This run uses the ASAP7 PDK with modified .lib files. The gates' delay, capacitance and power values were changed, so the results differ from those of the original ASAP7. The other PDK files (.lef, .gds, wire RC) are unchanged.

===== src/rtl/sub_digit_serial.sv =====
// Digit-serial subtractor: D = A - B - BIN, one 2-bit digit per cycle, LSB digit first.
// Valid/ready: a transfer happens on a rising edge where valid and ready are both 1.
module sub_digit_serial #(
    parameter int WIDTH = 8
) (
    input  logic             CLKIN,
    input  logic             RESETN,
    input  logic             I_VALID,
    output logic             I_READY,
    input  logic [WIDTH-1:0] A,
    input  logic [WIDTH-1:0] B,
    input  logic             BIN,
    output logic             O_VALID,
    input  logic             O_READY,
    output logic [WIDTH-1:0] D,
    output logic             COUT,
    output logic [1:0]       DBG_STATE
);

    localparam int NDIG = WIDTH / 2;
    localparam int KW   = (NDIG > 1) ? $clog2(NDIG) : 1;
    localparam logic [KW-1:0] K_LAST = KW'(NDIG - 1);
    localparam logic [KW-1:0] K_ONE  = KW'(1);

    typedef enum logic [1:0] {
        IDLE = 2'd0,
        RUN  = 2'd1,
        DONE = 2'd2
    } state_t;

    state_t           state_q, state_d;
    logic [KW-1:0]    k_q, k_d;
    logic             c_q, c_d;
    logic [WIDTH-1:0] a_q, a_d;
    logic [WIDTH-1:0] b_q, b_d;
    logic [WIDTH-1:0] d_q, d_d;
    logic             cout_q, cout_d;
    logic [1:0]       a_dig, b_dig;
    logic [2:0]       s;

    always_ff @(posedge CLKIN or negedge RESETN) begin
        if (!RESETN) begin
            state_q <= IDLE;
            k_q     <= '0;
            c_q     <= 1'b0;
            a_q     <= '0;
            b_q     <= '0;
            d_q     <= '0;
            cout_q  <= 1'b0;
        end else begin
            state_q <= state_d;
            k_q     <= k_d;
            c_q     <= c_d;
            a_q     <= a_d;
            b_q     <= b_d;
            d_q     <= d_d;
            cout_q  <= cout_d;
        end
    end

    always_comb begin
        state_d = state_q;
        k_d     = k_q;
        c_d     = c_q;
        a_d     = a_q;
        b_d     = b_q;
        d_d     = d_q;
        cout_d  = cout_q;
        a_dig   = 2'b00;
        b_dig   = 2'b00;

        // Constant-index digit mux keeps selects width-clean for every WIDTH.
        for (int i = 0; i < NDIG; i++) begin
            if (k_q == KW'(i)) begin
                a_dig = a_q[2*i +: 2];
                b_dig = b_q[2*i +: 2];
            end
        end
        // 3 - b is the 2-bit complement of b; carry in is the inverted borrow.
        s = {1'b0, a_dig} + {1'b0, ~b_dig} + {2'b00, c_q};

        case (state_q)
            IDLE: begin
                if (I_VALID) begin
                    a_d     = A;
                    b_d     = B;
                    c_d     = ~BIN;
                    d_d     = '0;
                    k_d     = '0;
                    state_d = RUN;
                end
            end
            RUN: begin
                for (int i = 0; i < NDIG; i++) begin
                    if (k_q == KW'(i)) begin
                        d_d[2*i +: 2] = s[1:0];
                    end
                end
                c_d = s[2];
                if (k_q == K_LAST) begin
                    cout_d  = s[2];
                    k_d     = '0;
                    state_d = DONE;
                end else begin
                    k_d = k_q + K_ONE;
                end
            end
            DONE: begin
                if (O_READY) begin
                    state_d = IDLE;
                end
            end
            default: begin
                state_d = IDLE;
            end
        endcase
    end

    assign I_READY   = (state_q == IDLE) && RESETN;
    assign O_VALID   = (state_q == DONE);
    assign D         = d_q;
    assign COUT      = cout_q;
    assign DBG_STATE = state_q;

endmodule

===== config.mk =====
export PLATFORM = asap7
export DESIGN_NAME = sub_digit_serial
export DESIGN_NICKNAME = d
export VERILOG_FILES = /design/src/rtl/sub_digit_serial.sv
export SDC_FILE = /design/constraint.sdc
export NUM_CORES = 1
export LEC_CHECK = 0
export ABC_CLOCK_PERIOD_IN_PS = 770
export BUFFER_PORTS_ARGS = -buffer_cell BUFx2_ASAP7_75t_R
export CELL_PAD_IN_SITES_DETAIL_PLACEMENT = 0
export CELL_PAD_IN_SITES_GLOBAL_PLACEMENT = 2
export CORE_MARGIN = 1
export CORE_UTILIZATION = 40
export CORNER = TC
export CTS_CLUSTER_DIAMETER = 10
export CTS_CLUSTER_SIZE = 28
export DETAILED_ROUTE_END_ITERATION = 10
export GPL_ROUTABILITY_DRIVEN = 0
export GPL_TIMING_DRIVEN = 0
export MAX_ROUTING_LAYER = M5
export PLACE_DENSITY_LB_ADDON = 0.2
export SYNTH_ARGS = -nofsm -noshare
export SYNTH_HDL_FRONTEND = slang
export SYNTH_SLANG_ARGS = --single-unit
export TC_NLDM_LIB_FILES = /design/modified/asap7sc7p5t_AO_RVT_TT_nldm_211120.lib /design/modified/asap7sc7p5t_INVBUF_RVT_TT_nldm_220122.lib /design/modified/asap7sc7p5t_OA_RVT_TT_nldm_211120.lib /design/modified/asap7sc7p5t_SIMPLE_RVT_TT_nldm_211120.lib /design/modified/asap7sc7p5t_SEQ_RVT_TT_nldm_220123.lib
export TNS_END_PERCENT = 30

===== constraint.sdc =====
# times in ps, capacitances in fF
create_clock -name CLKIN -period 770 [get_ports CLKIN]
set_clock_uncertainty 15 [all_clocks]
set_input_delay 154 -clock CLKIN [delete_from_list [all_inputs] [get_ports CLKIN]]
set_output_delay 154 -clock CLKIN [all_outputs]
set_load 5 [all_outputs]

===== asap7_excerpts/config.mk =====
# From asap7/config.mk (excerpt)
# The design's config.mk overrides what is set with ?=.
export DONT_USE_CELLS          = *x1p*_ASAP7* *xp*_ASAP7*
export DONT_USE_CELLS          += SDF* ICG*
export IO_PLACER_H             ?= M4
export IO_PLACER_V             ?= M5
export PLACE_DENSITY ?= 0.60
export MIN_ROUTING_LAYER       ?= M2
export MIN_CLK_ROUTING_LAYER   ?= M4
export MAX_ROUTING_LAYER       ?= M7

===== asap7_excerpts/tech.lef =====
# From asap7/lef/asap7_tech_1x_201209.lef (excerpt)
LAYER M2
  TYPE ROUTING ;
  DIRECTION HORIZONTAL ;
  WIDTH 0.018 ;
  PITCH 0.045 0.036 ;
END M2
LAYER M3
  TYPE ROUTING ;
  DIRECTION VERTICAL ;
  PITCH 0.036 ;
  WIDTH 0.018 ;
END M3
LAYER M4
  TYPE ROUTING ;
  DIRECTION HORIZONTAL ;
  PITCH 0.048 ;
  WIDTH 0.024 ;
END M4
LAYER M5
  TYPE ROUTING ;
  DIRECTION VERTICAL ;
  PITCH 0.048 ;
  WIDTH 0.024 ;
END M5
LAYER M6
  TYPE ROUTING ;
  DIRECTION HORIZONTAL ;
  PITCH 0.064 ;
  WIDTH 0.032 ;
END M6
LAYER M7
  TYPE ROUTING ;
  DIRECTION VERTICAL ;
  PITCH 0.064 ;
  WIDTH 0.032 ;
  TYPE ROUTING ;
  DIRECTION VERTICAL ;
END M7
# From asap7/lef/asap7sc7p5t_28_R_1x_220121a.lef (excerpt)
SITE asap7sc7p5t
  CLASS CORE ;
  SIZE 0.054 BY 0.270 ;
END asap7sc7p5t

===== asap7_excerpts/setRC.tcl =====
# From asap7/setRC.tcl (excerpt)
# Resistance in kohm and capacitance in fF, per um of wire. Final timing uses extracted values instead.
set_layer_rc -layer M2 -resistance 4.62311E-02 -capacitance 1.84542E-01
set_layer_rc -layer M3 -resistance 3.63251E-02 -capacitance 1.53955E-01
set_layer_rc -layer M4 -resistance 2.03083E-02 -capacitance 1.89434E-01
set_layer_rc -layer M5 -resistance 1.93005E-02 -capacitance 1.71593E-01
set_layer_rc -layer M6 -resistance 1.18619E-02 -capacitance 1.76146E-01
set_layer_rc -layer M7 -resistance 1.25311E-02 -capacitance 1.47030E-01
set_wire_rc -signal -resistance 3.23151E-02 -capacitance 1.73323E-01
set_wire_rc -clock -resistance 5.13971E-02 -capacitance 1.44549E-01

===== asap7_excerpts/modified/cells.lib =====
/* modified .lib: these are not the original PDK's values */
/* An excerpt, not the whole library; the values are the modified ones that the flow read. Cells:
   for some kinds of gate, the type with the most total area after synthesis of run 1. It also
   covers part of the worst setup path after synthesis of run 1. Some of that path's arcs have their
   delay table, with only the index points near the path's slews and loads. Of an arc's conditions,
   only those that set its delay on the path are kept. Further tables are examples, with their first
   few index points only. All files have the units and conditions of the first. Everything else is
   left out. */
/* /design/modified/asap7sc7p5t_AO_RVT_TT_nldm_211120.lib (modified) */
library (asap7sc7p5t_AO_RVT_TT_nldm_211120) {
  delay_model : table_lookup;
  capacitive_load_unit (1,ff);
  leakage_power_unit : "1pW";
  time_unit : "1ps";
  voltage_unit : "1V";
  nom_voltage : 0.7;
  lu_table_template (delay_template_7x7_x1) {
    variable_1 : input_net_transition;
    variable_2 : total_output_net_capacitance;
  }
  power_lut_template (power_template_7x7_x1) {
    variable_1 : input_transition_time;
    variable_2 : total_output_net_capacitance;
  }
  cell (AO21x1_ASAP7_75t_R) {
    area : 0.08748;
    leakage_power () {
      value : 137.106;
    }
    pin (Y) {
      direction : output;
      function : "(A1 * A2) + (B)";
      internal_power () {
        related_pin : "B";
        when : "(!A1 * !A2)";
        rise_power (power_template_7x7_x1) {
          index_1 ("5, 10, 20");
          index_2 ("0.72, 1.44, 2.88");
          values ( \
            "0.11219, 0.11669, 0.120374", \
            "0.107572, 0.111818, 0.115638", \
            "0.103048, 0.106626, 0.111446" \
          );
        }
      }
    }
    pin (A1) {
      direction : input;
      capacitance : 0.628308;
    }
    pin (A2) {
      direction : input;
      capacitance : 0.644123;
    }
    pin (B) {
      direction : input;
      capacitance : 0.644933;
    }
  }
  cell (AO22x1_ASAP7_75t_R) {
    area : 0.13122;
    pin (Y) {
      direction : output;
      function : "(A1 * A2) + (B1 * B2)";
      timing () {
        related_pin : "A1";
        timing_sense : positive_unate;
        timing_type : combinational;
        when : "(A2 * !B1 * !B2)";
        cell_rise (delay_template_7x7_x1) {
          index_1 ("80, 160");
          index_2 ("0.72, 1.44");
          values ( \
            "49.5917, 54.7407", \
            "61.79, 67.1839" \
          );
        }
      }
    }
    pin (A1) {
      direction : input;
      capacitance : 0.421813;
    }
    pin (A2) {
      direction : input;
      capacitance : 0.461691;
    }
    pin (B1) {
      direction : input;
      capacitance : 0.448533;
    }
    pin (B2) {
      direction : input;
      capacitance : 0.478489;
    }
  }
}
/* /design/modified/asap7sc7p5t_INVBUF_RVT_TT_nldm_220122.lib (modified) */
library (asap7sc7p5t_INVBUF_RVT_TT_nldm_211120) {
  lu_table_template (delay_template_7x7_x1) {
    variable_1 : input_net_transition;
    variable_2 : total_output_net_capacitance;
  }
  cell (BUFx12f_ASAP7_75t_R) {
    area : 0.26244;
    leakage_power () {
      value : 843.101;
    }
    pin (Y) {
      direction : output;
      function : "A";
    }
    pin (A) {
      direction : input;
      capacitance : 1.99145;
    }
  }
  cell (BUFx3_ASAP7_75t_R) {
    area : 0.08748;
    pin (Y) {
      direction : output;
      function : "A";
      timing () {
        related_pin : "A";
        timing_sense : positive_unate;
        timing_type : combinational;
        cell_rise (delay_template_7x7_x1) {
          index_1 ("10, 20, 40, 80");
          index_2 ("2.88, 5.76, 11.52");
          values ( \
            "26.5242, 32.2616, 42.985", \
            "30.968, 36.667, 47.2752", \
            "38.1738, 43.9681, 54.7101", \
            "47.951, 53.799, 64.5493" \
          );
        }
      }
    }
    pin (A) {
      direction : input;
      capacitance : 0.535152;
    }
  }
  cell (INVx1_ASAP7_75t_R) {
    area : 0.04374;
    leakage_power () {
      value : 63.9485;
    }
    pin (Y) {
      direction : output;
      function : "!A";
      timing () {
        related_pin : "A";
        timing_sense : negative_unate;
        timing_type : combinational;
        cell_rise (delay_template_7x7_x1) {
          index_1 ("5, 10");
          index_2 ("0.72, 1.44, 2.88");
          values ( \
            "10.0154, 14.2698, 22.5845", \
            "12.6141, 16.8431, 25.1037" \
          );
        }
      }
    }
    pin (A) {
      direction : input;
      capacitance : 0.644725;
    }
  }
}
/* /design/modified/asap7sc7p5t_OA_RVT_TT_nldm_211120.lib (modified) */
library (asap7sc7p5t_OA_RVT_TT_nldm_211120) {
  lu_table_template (delay_template_7x7_x1) {
    variable_1 : input_net_transition;
    variable_2 : total_output_net_capacitance;
  }
  cell (OA211x2_ASAP7_75t_R) {
    area : 0.11664;
    pin (Y) {
      direction : output;
      function : "(A1 * B * C) + (A2 * B * C)";
      timing () {
        related_pin : "B";
        timing_sense : positive_unate;
        timing_type : combinational;
        when : "(A1 * A2 * C)";
        cell_fall (delay_template_7x7_x1) {
          index_1 ("20, 40, 80");
          index_2 ("1.44, 2.88");
          values ( \
            "51.7752, 56.9651", \
            "61.5689, 66.6902", \
            "79.5383, 84.8016" \
          );
        }
      }
    }
    pin (A1) {
      direction : input;
      capacitance : 0.566187;
    }
    pin (A2) {
      direction : input;
      capacitance : 0.599613;
    }
    pin (B) {
      direction : input;
      capacitance : 0.456822;
    }
    pin (C) {
      direction : input;
      capacitance : 0.469167;
    }
  }
  cell (OAI21x1_ASAP7_75t_R) {
    area : 0.11664;
    leakage_power () {
      value : 250.752;
    }
    pin (Y) {
      direction : output;
      function : "(!A1 * !A2) + (!B)";
    }
    pin (A1) {
      direction : input;
      capacitance : 1.29038;
    }
    pin (A2) {
      direction : input;
      capacitance : 1.1049;
    }
    pin (B) {
      direction : input;
      capacitance : 1.4508;
    }
  }
}
/* /design/modified/asap7sc7p5t_SIMPLE_RVT_TT_nldm_211120.lib (modified) */
library (asap7sc7p5t_SIMPLE_RVT_TT_nldm_211120) {
  lu_table_template (delay_template_7x7_x1) {
    variable_1 : input_net_transition;
    variable_2 : total_output_net_capacitance;
  }
  power_lut_template (power_template_7x7_x1) {
    variable_1 : input_transition_time;
    variable_2 : total_output_net_capacitance;
  }
  cell (AND3x1_ASAP7_75t_R) {
    area : 0.08748;
    leakage_power () {
      value : 165.246;
    }
    pin (Y) {
      direction : output;
      function : "(A * B * C)";
      timing () {
        related_pin : "A";
        timing_sense : positive_unate;
        timing_type : combinational;
        cell_rise (delay_template_7x7_x1) {
          index_1 ("5, 10");
          index_2 ("0.72, 1.44, 2.88");
          values ( \
            "30.8835, 36.2167, 45.3374", \
            "32.7106, 38.1105, 47.1264" \
          );
        }
      }
    }
    pin (A) {
      direction : input;
      capacitance : 0.524882;
    }
    pin (B) {
      direction : input;
      capacitance : 0.492183;
    }
    pin (C) {
      direction : input;
      capacitance : 0.491538;
    }
  }
  cell (FAx1_ASAP7_75t_R) {
    area : 0.20412;
    leakage_power () {
      value : 203.701;
    }
    pin (CON) {
      direction : output;
      function : "(!A * !B) + (!A * !CI) + (!B * !CI)";
      timing () {
        related_pin : "B";
        timing_sense : negative_unate;
        timing_type : combinational;
        when : "(!A * CI)";
        cell_rise (delay_template_7x7_x1) {
          index_1 ("10, 20, 40, 80");
          index_2 ("0.72, 1.44");
          values ( \
            "29.5233, 37.3383", \
            "33.7294, 41.618", \
            "42.0718, 50.1011", \
            "54.7622, 65.3731" \
          );
        }
      }
    }
    pin (SN) {
      direction : output;
      function : "(A * B * !CI) + (A * !B * CI) + (!A * B * CI) + (!A * !B * !CI)";
    }
    pin (A) {
      direction : input;
      capacitance : 1.51638;
    }
    pin (B) {
      direction : input;
      capacitance : 1.65727;
    }
    pin (CI) {
      direction : input;
      capacitance : 1.2404;
    }
  }
  cell (NAND2x1_ASAP7_75t_R) {
    area : 0.08748;
    leakage_power () {
      value : 170.61;
    }
    pin (Y) {
      direction : output;
      function : "(!A) + (!B)";
      timing () {
        related_pin : "B";
        timing_sense : negative_unate;
        timing_type : combinational;
        cell_fall (delay_template_7x7_x1) {
          index_1 ("10, 20, 40, 80");
          index_2 ("0.72, 1.44");
          values ( \
            "14.2515, 17.9804", \
            "17.8776, 22.9404", \
            "22.5815, 29.5736", \
            "27.9669, 37.4288" \
          );
        }
      }
    }
    pin (A) {
      direction : input;
      capacitance : 0.861459;
    }
    pin (B) {
      direction : input;
      capacitance : 0.861588;
    }
  }
  cell (NOR2x1_ASAP7_75t_R) {
    area : 0.08748;
    leakage_power () {
      value : 161.664;
    }
    pin (Y) {
      direction : output;
      function : "(!A * !B)";
      timing () {
        related_pin : "A";
        timing_sense : negative_unate;
        timing_type : combinational;
        cell_rise (delay_template_7x7_x1) {
          index_1 ("5, 10, 20");
          index_2 ("0.72, 1.44");
          values ( \
            "14.7189, 19.1684", \
            "17.1035, 21.5881", \
            "20.8895, 25.8797" \
          );
        }
      }
      internal_power () {
        related_pin : "B";
        rise_power (power_template_7x7_x1) {
          index_1 ("5, 10");
          index_2 ("0.72, 1.44");
          values ( \
            "0.351245, 0.358129", \
            "0.340109, 0.350701" \
          );
        }
      }
    }
    pin (A) {
      direction : input;
      capacitance : 0.831129;
    }
    pin (B) {
      direction : input;
      capacitance : 0.844259;
    }
  }
  cell (OR2x2_ASAP7_75t_R) {
    area : 0.08748;
    leakage_power () {
      value : 232.788;
    }
    pin (Y) {
      direction : output;
      function : "(A) + (B)";
      timing () {
        related_pin : "A";
        timing_sense : positive_unate;
        timing_type : combinational;
        cell_rise (delay_template_7x7_x1) {
          index_1 ("5, 10, 20");
          index_2 ("1.44, 2.88");
          values ( \
            "26.5399, 31.3793", \
            "29.0705, 33.9327", \
            "33.9008, 38.7003" \
          );
        }
      }
    }
    pin (A) {
      direction : input;
      capacitance : 0.567523;
    }
    pin (B) {
      direction : input;
      capacitance : 0.583256;
    }
  }
  cell (TIEHIx1_ASAP7_75t_R) {
    area : 0.04374;
    leakage_power () {
      value : 1.26264;
    }
    pin (H) {
      direction : output;
      function : "1";
    }
  }
}
/* /design/modified/asap7sc7p5t_SEQ_RVT_TT_nldm_220123.lib (modified) */
library (asap7sc7p5t_SEQ_RVT_TT_nldm_220123) {
  lu_table_template (delay_template_7x7) {
    variable_1 : input_net_transition;
    variable_2 : total_output_net_capacitance;
  }
  power_lut_template (passive_power_template_7x1) {
    variable_1 : input_transition_time;
  }
  cell (DFFASRHQNx1_ASAP7_75t_R) {
    area : 0.37908;
    leakage_power () {
      value : 294.326;
    }
    pin (QN) {
      direction : output;
      function : "IQN";
      timing () {
        related_pin : "CLK";
        timing_sense : non_unate;
        timing_type : rising_edge;
        cell_rise (delay_template_7x7) {
          index_1 ("5, 10, 20");
          index_2 ("0.72, 1.44");
          values ( \
            "77.9547, 85.8384", \
            "80.5763, 88.4573", \
            "85.6765, 93.5838" \
          );
        }
      }
    }
    pin (CLK) {
      direction : input;
      capacitance : 0.374948;
      internal_power () {
        when : "(!D * !RESETN * !SETN * !QN)";
        rise_power (passive_power_template_7x1) {
          index_1 ("5, 10");
          values ( \
            "0.325757, 0.322212" \
          );
        }
      }
    }
    pin (D) {
      direction : input;
      capacitance : 0.45496;
    }
    pin (RESETN) {
      direction : input;
      capacitance : 0.59923;
    }
    pin (SETN) {
      direction : input;
      capacitance : 0.874355;
    }
    ff (IQN,IQNN) {
      clear : "!SETN";
      clocked_on : "CLK";
      next_state : "!D";
      preset : "!RESETN";
    }
  }
}

Results with the modified .lib:
; ---- After elaboration in Yosys (flattened, before gate mapping)
; Index checks and enable logic that the tools add are counted.
[word_totals]
out_inout_bits = 13
elab_cells = 61
regBits = 30
in_bits = 21
[op_classes]
n_eq_ne = 11
reduce_logical = 12
muxes = 23
addsub = 3
n_bitwise = 2
[op_table]
columns = op, count
row1 = 2-bit two-way mux, 17
row2 = 8-bit one-hot mux with 2 select lines, 1
row3 = 3-bit AND reduction, 5
row4 = 2-bit != test (second input constant), 5
row5 = 8-bit two-way mux, 1
row6 = 2-bit equality test (second input constant), 3
row7 = 2-bit one-hot mux with 3 select lines, 1
row8 = 2-bit AND reduction, 3
row9 = 2-bit by 1-bit equality test with 1-bit output (second input constant), 2
row10 = 2-bit zero test, 2
row11 = 2-bit one-hot mux with 2 select lines, 1
row12 = 2-bit by 2-bit adder with 3-bit output, 1
row13 = 3-bit by 1-bit adder with 3-bit output, 1
row14 = 2-bit by 1-bit adder with 2-bit output (second input constant), 1
row15 = 2-bit by 1-bit != test with 1-bit output (second input constant), 1
row16 = 2-bit inverter, 1
row17 = 1-bit one-hot mux with 2 select lines, 1
row18 = 2-bit nonzero test, 1
row19 = 1-bit logical AND, 1
row20 = 1-bit two-way mux, 1
row21 = 1-bit inverter, 1

; ---- Longest topological paths before layout
; Gate-level depths: netlist of run 1.
[depth]
word_depth = 10
mapped_depth = 9
depth_no_buf = 8

; ---- Worst setup path after synthesis of run 1
; No wires, ideal clock.
[synth_timing]
kind = reg-to-reg
start = register k_q[0]
end = register d_q[1], in the netlist D[1]
period_less_slack_ps = 488.5
arrival_ps = 433.7
required_ps = 715.2
path_buffers = 2
slack_ps = 281.5
stages_incl_launch_ff = 9
setup_ps = 39.8
cell_sequence = DFFASRHQNx1 > BUFx3 > BUFx3 > NAND2x1 > OA211x2 > AO21x1 > FAx1 > FAx1 > AO22x1
[synth_between]
elab_chain_cells = 10
word_cells_on_any_way = 19
classes_between = add/sub: 2 / eq/ne: 4 / mux: 10 / bitwise: 1 / reduce/logical: 2
[synth_lines]
columns = element, line_no
row1 = from (decl), 32  ; logic [KW-1:0] k_q, k_d;
row2 = from (signal assigned), 52  ; k_q <= k_d;
row3 = 2-bit zero test, "74, 95"
row4 = 2-bit two-way mux (4 in series), 74  ; if (k_q == KW'(i)) begin
row5 = 2-bit inverter, 80  ; s = {1'b0, a_dig} + {1'b0, ~b_dig} + {2'b00, c_q};
row6 = 2-bit by 2-bit adder with 3-bit output, 80
row7 = 3-bit by 1-bit adder with 3-bit output, 80
row8 = 2-bit two-way mux, 95  ; if (k_q == KW'(i)) begin
row9 = 8-bit one-hot mux with 2 select lines, 82  ; case (state_q)
row10 = to (signal assigned), 48  ; d_q <= '0;
row11 = to (signal assigned), 56  ; d_q <= d_d;
row12 = to (decl), 36  ; logic [WIDTH-1:0] d_q, d_d;
; Parallel ways exist; a longest one is shown, timed or not. The select of a mux whose other input is x is not followed.
; A chain may end at the register's enable or synchronous reset.

; ---- Worst setup path in the final report of run 1
[layout_timing]
start = register k_q[0]
end = register d_q[7], in the netlist D[7]
[layout_between]
elab_chain_cells = 10
word_cells_on_any_way = 19
classes_between = add/sub: 2 / eq/ne: 4 / mux: 10 / bitwise: 1 / reduce/logical: 2
[layout_lines]
columns = element, line_no
row1 = 2-bit zero test, 74
row2 = 2-bit two-way mux (4 in series), 74
row3 = 2-bit inverter, 80
row4 = 2-bit by 2-bit adder with 3-bit output, 80
row5 = 3-bit by 1-bit adder with 3-bit output, 80
row6 = 2-bit two-way mux, 95
row7 = 8-bit one-hot mux with 2 select lines, 82
; Parallel ways exist; a longest one is shown, timed or not. The select of a mux whose other input is x is not followed.

; ---- Use of the excerpt's cells after synthesis of run 1
[synth_cell_usage]
columns = cell_type, count, total_area_um2
row1 = DFFASRHQNx1, 30, 11.372
row2 = AO21x1, 26, 2.274
row3 = NOR2x1, 21, 1.837
row4 = AO22x1, 10, 1.312
row5 = INVx1, 16, 0.700
row6 = AND3x1, 6, 0.525
row7 = BUFx12f, 2, 0.525
row8 = OAI21x1, 4, 0.467
row9 = FAx1, 2, 0.408
row10 = BUFx3, 4, 0.350
row11 = OR2x2, 4, 0.350
row12 = NAND2x1, 3, 0.262
row13 = OA211x2, 2, 0.233
row14 = TIEHIx1, 1, 0.044
row15 = other types (9), 17, 1.779
row16 = total, 148, 22.439

; ---- Slew, load and delay along the worst setup path after synthesis of run 1
; No wires, ideal clock.
[synth_path_start]
kind = reg-to-reg
launch_clock_arrival_ps = 0.0
[synth_path_arcs]
columns = cell_type, arc, edges, input_transition_ps, output_load_fF, cell_delay_ps, out_arrival_ps
row1 = DFFASRHQNx1, CLK->QN, rise->rise, 0.0, 0.54, 73.3, 73.3
row2 = BUFx3, A->Y, rise->rise, 26.2, 4.49, 36.4, 109.7
row3 = BUFx3, A->Y, rise->rise, 24.1, 6.16, 38.9, 148.6
row4 = NAND2x1, B->Y, rise->fall, 30.4, 0.45, 18.0, 166.7
row5 = OA211x2, B->Y, fall->fall, 20.4, 0.64, 49.1, 215.7
row6 = AO21x1, B->Y, fall->fall, 16.6, 1.66, 39.2, 254.9
row7 = FAx1, B->CON, fall->rise, 22.6, 1.24, 40.5, 295.4
row8 = FAx1, CI->SN, rise->rise, 58.7, 1.69, 90.0, 385.4
row9 = AO22x1, A1->Y, rise->rise, 83.8, 0.45, 48.3, 433.7
[synth_capture]
arrival_ps = 433.7
required_ps = 715.2
slack_ps = 281.5

Results with the modified .lib:
==> results.json, run 1 <==
{
  "fillers": 320,
  "syn_inst": 148,
  "num_vias": 1457,
  "rsz0062_at_grt": "no",
  "yosys_register_bits": 30,
  "routedWlPerCell_um": 1.47,
  "drt-vias-per-instance": 5.38,
  "period_share_pct": 71.0,
  "cts_resized": 0,
  "hold_viol": 0,
  "cts-buffers-inserted": 5,
  "crit_fanout": 10,
  "max_freq_ghz": 1.83,
  "setup_viol_count_final": 0,
  "drc": 0,
  "outcome": "completed",
  "ys_warn_count": 1,
  "fp.dieH_um": 9.49,
  "clkTransAtPathRegs_ps": 33,
  "peakVddDrop_uv": 2190,
  "start_kind": "register",
  "grt_pass1_vias": 1520,
  "hold_class": "reg -> reg",
  "maxCapViolCount": 0,
  "cts_setup_buffers": 0,
  "setup_tns_ps": 0,
  "fin_cells": 271,
  "fin_util_pct": 51.9,
  "drtAntennaViolNets": 0,
  "drtIter0Drc": 10,
  "clock-sinks": 30,
  "post_synth.cell_area_avg_um2": 0.152,
  "worstSetupEndpointType": "register",
  "p_leak_nw": 21.5,
  "cts_root_buf": "BUFx2",
  "required_ps": 793,
  "drive_gt1_share_pct": 30.4,
  "ctsLongestPathBuffers": 2,
  "grt_overflow": 0,
  "clk_latency_ps": 65,
  "grt_first_pass_wirelength_um": 673,
  "grt_max_degree": 32,
  "fin_crit_ps": 546,
  "drv_slew": 0,
  "max_slew_margin_pct": 52.0,
  "cts_hold_buf": 0,
  "worstSetupPathType": "reg -> reg",
  "cts_tree": "built",
  "powerDensity_nw_per_um2": 10700,
  "die_width_um": 9.49,
  "antenna_cells": 0,
  "syn-cell-area_um2": 22.4,
  "tightest_slew_ps": 153,
  "initial_core_util_pct": 41.3,
  "totalWireLength_um": 398,
  "hpwl_um": 309,
  "die_area_um2": 90.0,
  "final_nets": 240,
  "ys_seq_area_share_pct": 50.7,
  "drtPass1Iterations": 2,
  "dp_cells": 264,
  "port_buffers": 33,
  "area_growth_pct": 25.7,
  "grt_use_total_pct": 7.83,
  "core_um2": 54.3,
  "ys_types": 23,
  "top_level_ports": 34,
  "arrival_ps": 569,
  "fp-row-count": 27,
  "h-tree-depth": 2
}
[cell usage in the layout (no fill, tap or decap)]
master,n
AND2x2,5
AND3x1,6
AND3x4,1
AND4x1,2
AO21x1,26
AO22x1,10
AOI21x1,1
BUFx12f,2
BUFx2,40
BUFx3,4
BUFx4f,1
BUFx6f,2
DFFASRHQNx1,30
FAx1,2
INVx1,16
INVx2,1
INVx3,2
NAND2x1,3
NOR2x1,21
OA211x2,2
OA21x2,2
OAI21x1,4
OR2x2,4
TIEHIx1,30
[critical path: stages (launching register included)]
cell and delay, ps:
DFFASRHQNx1 92, BUFx3 39, BUFx3 42, NAND2x1 20
OA211x2 50, AO21x1 40, FAx1 42, FAx1 120
AO22x1 55
[cell type report]
class / instances / area, µm² / area share (%)
inverters: 19 / 0.904 / 3.21
plain buffers: 9 / 1.28 / 4.55
tie cells: 30 / 1.31 / 4.65
clock buffers: 7 / 0.510 / 1.81
multi-input cells: 89 / 8.84 / 31.3
flip-flops and latches: 30 / 11.4 / 40.3
repair buffers: 33 / 2.41 / 8.53
well taps: 54 / 1.57 / 5.58
[path summary, 6_finish.rpt]
check	from	end	slack, ps	depth (start not counted)
max	k_q[0]	D[7]	224	8
min	COUT	COUT	71	1
max reg2reg	k_q[0]	D[7]	224	8
min reg2reg	COUT	COUT	71	1
max in group asynchronous	RESETN	a_q[3]	620	1
min in group asynchronous	RESETN	D[6]	79	1
[per-layer routing]
layer | up-vias | GRT usage, % | wire, µm
M1 | 585 | - | -
M6 | 0 | - | 0
M7 | - | - | 0
M5 | 0 | 2.64 | 16
M3 | 70 | 12.1 | 192
M4 | 18 | 2.25 | 25
M2 | 784 | 12.4 | 164
[cells in the mapped netlist]
cell         number  area, µm²
BUFx4f            1      0.117
AO22x1           10       1.31
INVx1            16      0.700
TIEHIx1           1     0.0437
INVx3             2      0.146
DFFASRHQNx1      30       11.4
AOI21x1           1      0.117
BUFx3             4      0.350
OR2x2             4      0.350
AND3x4            1      0.204
OA211x2           2      0.233
NOR2x1           21       1.84
INVx2             1     0.0583
AND4x1            2      0.204
NAND2x1           3      0.262
OA21x2            2      0.204
BUFx6f            2      0.292
AND2x2            5      0.437
BUFx12f           2      0.525
AND3x1            6      0.525
AO21x1           26       2.27
FAx1              2      0.408
OAI21x1           4      0.467
[through the flow]
step	power (mW)	hold slack (ps)	cell area, µm²	setup slack, ps
floorplan	0.251	70.5	23.7	282
global placement	0.277	73.2	27.7	236
detailed placement	0.279	73.9	27.7	227
CTS	0.303	71.8	28.2	222
global route	0.313	73.6	28.2	200
finish	0.301	71.4	28.2	224
[cell families (layout without fill, tap and decap cells)]
kind of cell	Yosys count	after routing	synth area share, %
flops	30	30	50.7
fa+ha+maj	2	2	1.82
other cells	1	30	0.195
compound gates	45	45	20.5
buf+inv	28	68	9.75
simple gates	42	42	17.0
[sequential cells by signal, summed over array words and instances, names as in the netlist]
register,flops
D,8
c_q,1
b_q,8
DBG_STATE,2
a_q,8
COUT,1
k_q,2
[power breakdown]
| group | total, mW | switching (mW) | internal (mW) | leakage, nW |
|---|---|---|---|---|
| Combinational | 0.172 | 0.0825 | 0.0899 | 15.9 |
| Clock | 0.0251 | 0.0123 | 0.0128 | 0.492 |
| Sequential | 0.103 | 0.0117 | 0.0916 | 5.14 |
| Total | 0.301 | 0.107 | 0.194 | 21.5 |
Power figures use the tool's default switching activity.
==> run 2, diff against run 1 <==
--- a/config.mk
+++ b/config.mk
@@ -5,12 +5,12 @@
 export SDC_FILE = /design/constraint.sdc
 export NUM_CORES = 1
 export LEC_CHECK = 0
-export ABC_CLOCK_PERIOD_IN_PS = 770
+export ABC_CLOCK_PERIOD_IN_PS = 470
 export BUFFER_PORTS_ARGS = -buffer_cell BUFx2_ASAP7_75t_R
 export CELL_PAD_IN_SITES_DETAIL_PLACEMENT = 0
 export CELL_PAD_IN_SITES_GLOBAL_PLACEMENT = 2
 export CORE_MARGIN = 1
-export CORE_UTILIZATION = 40
+export CORE_UTILIZATION = 33
 export CORNER = TC
 export CTS_CLUSTER_DIAMETER = 10
 export CTS_CLUSTER_SIZE = 28
==> constraint.sdc (replaced) <==
# times in ps, capacitances in fF
create_clock -name CLKIN -period 470 [get_ports CLKIN]
set_clock_uncertainty 15 [all_clocks]
set_input_delay 94 -clock CLKIN [delete_from_list [all_inputs] [get_ports CLKIN]]
set_output_delay 94 -clock CLKIN [all_outputs]
set_load 5 [all_outputs]
Results with the modified .lib:
==> run 2 against run 1 <==
The flow now finishes with violations (negative setup slack). Critical path depth up 1. Hold slack worse by 52 ps. Routed wire length up 4.0%. Combinational power up 95%. Maximum frequency up 8.0%. Non-clock buffer count up 5. Global-route usage down 0.90 points. Sequential share of layout area down 1.4 points. Count of clock-buffer cells in the layout unchanged. Register-to-register slack worse by 260 ps. Power up 82%. Critical path type unchanged. Critical endpoint is now D[1]. Largest cell class unchanged. Largest power group unchanged.
==> results.json, run 2 (synthesis results as in run 1) <==
{
  "placed_cell_area_um2": 28.0,
  "fp-row-count": 30,
  "setup_slack_ps": -35.8,
  "final_cell_mix": "BUFx2 (40), DFFASRHQNx1 (30), TIEHIx1 (30), AO21x1 (26), NOR2x1 (21)",
  "dp_cells": 270,
  "fin_cells": 282,
  "core_um2": 66.5,
  "drc": 0,
  "area_growth_pct": 30.1,
  "totalWireLength_um": 414,
  "crit_fanout": 8,
  "setup_viol_count_final": 4,
  "setup.worst_path.end": "D[1]",
  "drtPass1Iterations": 2,
  "tightest_slew_ps": 153,
  "drtAntennaViolNets": 0,
  "period_share_pct": 108,
  "hold_class": "in -> async",
  "clkTransAtPathRegs_ps": 33,
  "grt_max_degree": 32,
  "antenna_cells": 0,
  "clk_latency_ps": 66,
  "ctsLongestPathBuffers": 2,
  "rrSetupSlack_ps": -36,
  "cts_tree": "built",
  "required_ps": 496,
  "peakVddDrop_uv": 3450,
  "hold_viol": 0,
  "cts_root_buf": "BUFx2",
  "die_width_um": 10.2,
  "arrival_ps": 531,
  "port_buffers": 33,
  "routedWlPerCell_um": 1.47,
  "max_slew_margin_pct": 52.3,
  "start_kind": "register",
  "drt-vias-per-instance": 5.35,
  "fin_crit_ps": 506,
  "reg2reg_from": "k_q[0]",
  "drive_gt1_share_pct": 33.8,
  "clock-sinks": 30,
  "powerDensity_nw_per_um2": 18700,
  "worst_r2r_endpoint": "D[1]",
  "grt_use_total_pct": 6.93,
  "die_area_um2": 105,
  "h-tree-depth": 2,
  "drv_slew": 0,
  "drtIter0Drc": 24,
  "grt_pass1_vias": 1562,
  "violations": "negative setup slack",
  "p_leak_nw": 22.9,
  "worstSetupPathType": "reg -> reg",
  "worstSetupEndpointType": "register",
  "r2r_cells": 9,
  "top_level_ports": 34,
  "grt_overflow": 0,
  "rsz0062_at_grt": "yes",
  "num_vias": 1509,
  "cts-buffers-inserted": 5,
  "worstSetupStartpoint": "k_q[0]",
  "final_area_um2": 29.2,
  "maxCapViolCount": 0,
  "hpwl_um": 315,
  "max_freq_ghz": 1.98,
  "fin_util_pct": 43.9,
  "grt_first_pass_wirelength_um": 684,
  "fp.dieH_um": 10.2,
  "total_power_mw": 0.546,
  "outcome": "finished with violations",
  "final_nets": 245,
  "layout_commonest_cell": "BUFx2",
  "initial_core_util_pct": 33.8
}
[run 2: final cells by class]
class / instances / area [µm²]
tap: 60 / 1.75
timing repair buffer: 38 / 2.84
multi-input combinational: 89 / 9.00
buffer: 9 / 1.52
fill: 367 / 37.3
inverter: 19 / 0.904
tie: 30 / 1.31
sequential: 30 / 11.4
clock buffer: 7 / 0.510
[run 2: power by group]
group | internal [mW] | total (mW) | leakage (nW) | switching [mW]
Combinational | 0.191 | 0.335 | 17.2 | 0.144
Sequential | 0.150 | 0.170 | 5.14 | 0.0202
Clock | 0.0210 | 0.0410 | 0.492 | 0.0200
Total | 0.362 | 0.546 | 22.9 | 0.185
[run 2: how the worst min path moves through the flow]
| stage | to | cells past startpoint |
|---|---|---|
| finish | COUT | 1 |
| global route | D[4] | 1 |
| CTS | D[2] | 1 |
| detailed placement | COUT | 1 |
| global placement | COUT | 1 |
| floorplan | COUT | 0 |
[run 2: worst max-delay path, stage by stage (launching register included)]
cell,delay (ps)
DFFASRHQNx1,96
BUFx6f,35
INVx2,29
AO21x1,40
OR2x2,34
OA21x2,26
FAx1,41
FAx1,83
BUFx3,44
AO22x2,35
[run 2: stage by stage]
| stage | hold slack [ps] | TNS (ps) | setup slack [ps] |
|---|---|---|---|
| after floorplan | 46.8 | -30.3 | -12.9 |
| after global placement | 73.5 | -224 | -64.3 |
| after detailed placement | 75.8 | -239 | -65.4 |
| after CTS | 18.8 | -147 | -38.7 |
| after global routing | 18.7 | -227 | -56.9 |
| final | 19.7 | -132 | -35.8 |
[run 2: repair_timing]
item | 4_1_cts | 5_1_grt
setup endpoints to repair | 5 | 5
setup buffers | 5 | 0
gates resized for setup | 5 | 1
hold buffers | 0 | 0
pin swaps | 2 | 2
[run 2: per-layer routing]
metal	global-route usage [%]	vias to the layer above	wire length, µm
M1	-	596	-
M2	11.3	822	166
M3	10.4	73	196
M4	2.16	18	32
M5	2.25	0	18
M6	-	0	0
M7	-	-	0
==> run 3, diff against run 2 <==
--- a/config.mk
+++ b/config.mk
@@ -9,6 +9,7 @@
 export BUFFER_PORTS_ARGS = -buffer_cell BUFx2_ASAP7_75t_R
 export CELL_PAD_IN_SITES_DETAIL_PLACEMENT = 0
 export CELL_PAD_IN_SITES_GLOBAL_PLACEMENT = 2
+export CORE_ASPECT_RATIO = 1.4
 export CORE_MARGIN = 1
 export CORE_UTILIZATION = 33
 export CORNER = TC
Results with the modified .lib:
==> run 3 against run 2 <==
The run still ends with negative setup slack unresolved. Power grew 0.87%. Critical endpoint is now D[3]. Flip-flop and latch count stayed put. Register-to-register slack better by 9 ps. Combinational power shrank 5%. Clock power up 55%.
==> results.json, run 3 (synthesis results as in run 1) <==
{
  "ctsLongestPathBuffers": 2,
  "fp.dieH_um": 11.8,
  "worstSetupStartpoint": "k_q[0]",
  "crit_fanout": 5,
  "grt_first_pass_wirelength_um": 706,
  "reg2reg_from": "k_q[0]",
  "area_growth_pct": 32.1,
  "outcome": "finished with violations",
  "drtIter0Drc": 20,
  "drtPass1Iterations": 2,
  "h-tree-depth": 2,
  "dp_cells": 280,
  "required_ps": 496,
  "top_level_ports": 34,
  "antenna_cells": 0,
  "setup_slack_ps": -26.9,
  "port_buffers": 33,
  "num_vias": 1470,
  "drtAntennaViolNets": 0,
  "cts_hold_buf": 0,
  "p_leak_nw": 23.2,
  "fin_crit_ps": 497,
  "die_area_um2": 105,
  "hpwl_um": 331,
  "hold_viol": 0,
  "setup.worst_path.end": "D[3]",
  "max_slew_margin_pct": 51.9,
  "dp_slack_ps": -64.0,
  "grt_max_degree": 32,
  "final_nets": 243,
  "drive_gt1_share_pct": 33.0,
  "core_um2": 65.3,
  "cts-buffers-inserted": 5,
  "rsz0062_at_grt": "yes",
  "total_power_mw": 0.551,
  "final_cell_mix": "BUFx2 (38), DFFASRHQNx1 (30), TIEHIx1 (30), AO21x1 (26), NOR2x1 (21)",
  "die_width_um": 8.97,
  "fin_util_pct": 45.4,
  "fp-row-count": 35,
  "layout_commonest_cell": "BUFx2",
  "grt_overflow": 0,
  "violations": "negative setup slack",
  "arrival_ps": 523,
  "worstSetupPathType": "reg -> reg",
  "cts_tree": "built",
  "r2r_cells": 9,
  "hold_class": "in -> async",
  "worst_r2r_endpoint": "D[3]",
  "grt_use_total_pct": 7.10,
  "initial_core_util_pct": 34.4,
  "powerDensity_nw_per_um2": 18600,
  "cts_root_buf": "BUFx2",
  "totalWireLength_um": 424,
  "tightest_slew_ps": 154,
  "rrSetupSlack_ps": -27,
  "worstSetupEndpointType": "register",
  "drv_slew": 0,
  "clk_latency_ps": 67,
  "peakVddDrop_uv": 2920,
  "setup_viol_count_final": 4,
  "grt_pass1_vias": 1539,
  "fin_cells": 291,
  "start_kind": "register",
  "drc": 0,
  "maxCapViolCount": 0,
  "max_freq_ghz": 2.01,
  "clkTransAtPathRegs_ps": 36,
  "routedWlPerCell_um": 1.46,
  "drt-vias-per-instance": 5.05,
  "period_share_pct": 106,
  "clock-sinks": 30
}
[run 3: metrics by stage]
stage          TNS [ps]  cell area, µm²  hold WS [ps]
6_report           -101            29.6          19.0
5_1_grt            -186            29.6          16.3
4_1_cts            -120            29.6          18.0
3_5_place_dp       -237            28.3          73.5
3_3_place_gp       -194            28.3          72.9
2_1_floorplan     -30.3            23.8          46.8
[run 3: critical path: stages (launching register included)]
cell and delay [ps]:
DFFASRHQNx1 98, BUFx6f 39, AND2x2 32, AO21x1 32
OR2x2 34, OA21x2 26, FAx1 41, FAx1 78
BUFx3 41, AO22x1 34
[run 3: worst min-delay path by stage]
| stage | start | to | slack (ps) | depth (start not counted) |
|---|---|---|---|---|
| detailed placement | COUT | COUT | 74 | 1 |
| finish | RESETN | D[4] | 19 | 1 |
| CTS | RESETN | a_q[4] | 18 | 1 |
| floorplan | RESETN | COUT | 47 | 0 |
| global route | RESETN | a_q[4] | 16 | 1 |
| global placement | COUT | COUT | 73 | 1 |
[run 3: power by group]
group / internal [mW] / total, mW / switching [mW]
logic: 0.176 / 0.318 / 0.142
registers: 0.150 / 0.170 / 0.0196
clock network: 0.0410 / 0.0635 / 0.0226
total: 0.367 / 0.551 / 0.185
[run 3: timing repair]
| item | 4_1_cts | 5_1_grt |
|---|---|---|
| setup buffers | 3 | 0 |
| endpoints found under the setup margin | 5 | 6 |
| gates resized for setup | 5 | 1 |
| gates cloned | 0 | 0 |
| pin swaps | 3 | 3 |
[run 3: final cells by class]
type,instances,area [µm²]
clock buffers,7,0.773
flip-flops and latches,30,11.4
plain buffers,9,1.52
multi-input cells,89,8.98
inverters,19,0.919
fillers,362,35.7
clock inverters,1,0.0583
repair buffers,36,2.67
well taps,70,2.04
tie cells,30,1.31
[run 3: metal layers]
metal | global-route usage, % | wire length (µm) | part of all wire [%] | up-vias
M7 | - | 0 | 0 | -
M6 | - | 0 | 0 | 0
M5 | 2.55 | 26 | 6.1 | 0
M4 | 1.88 | 19 | 4.5 | 23
M3 | 11.8 | 223 | 53 | 52
M2 | 10.2 | 155 | 37 | 803
M1 | - | - | - | 592
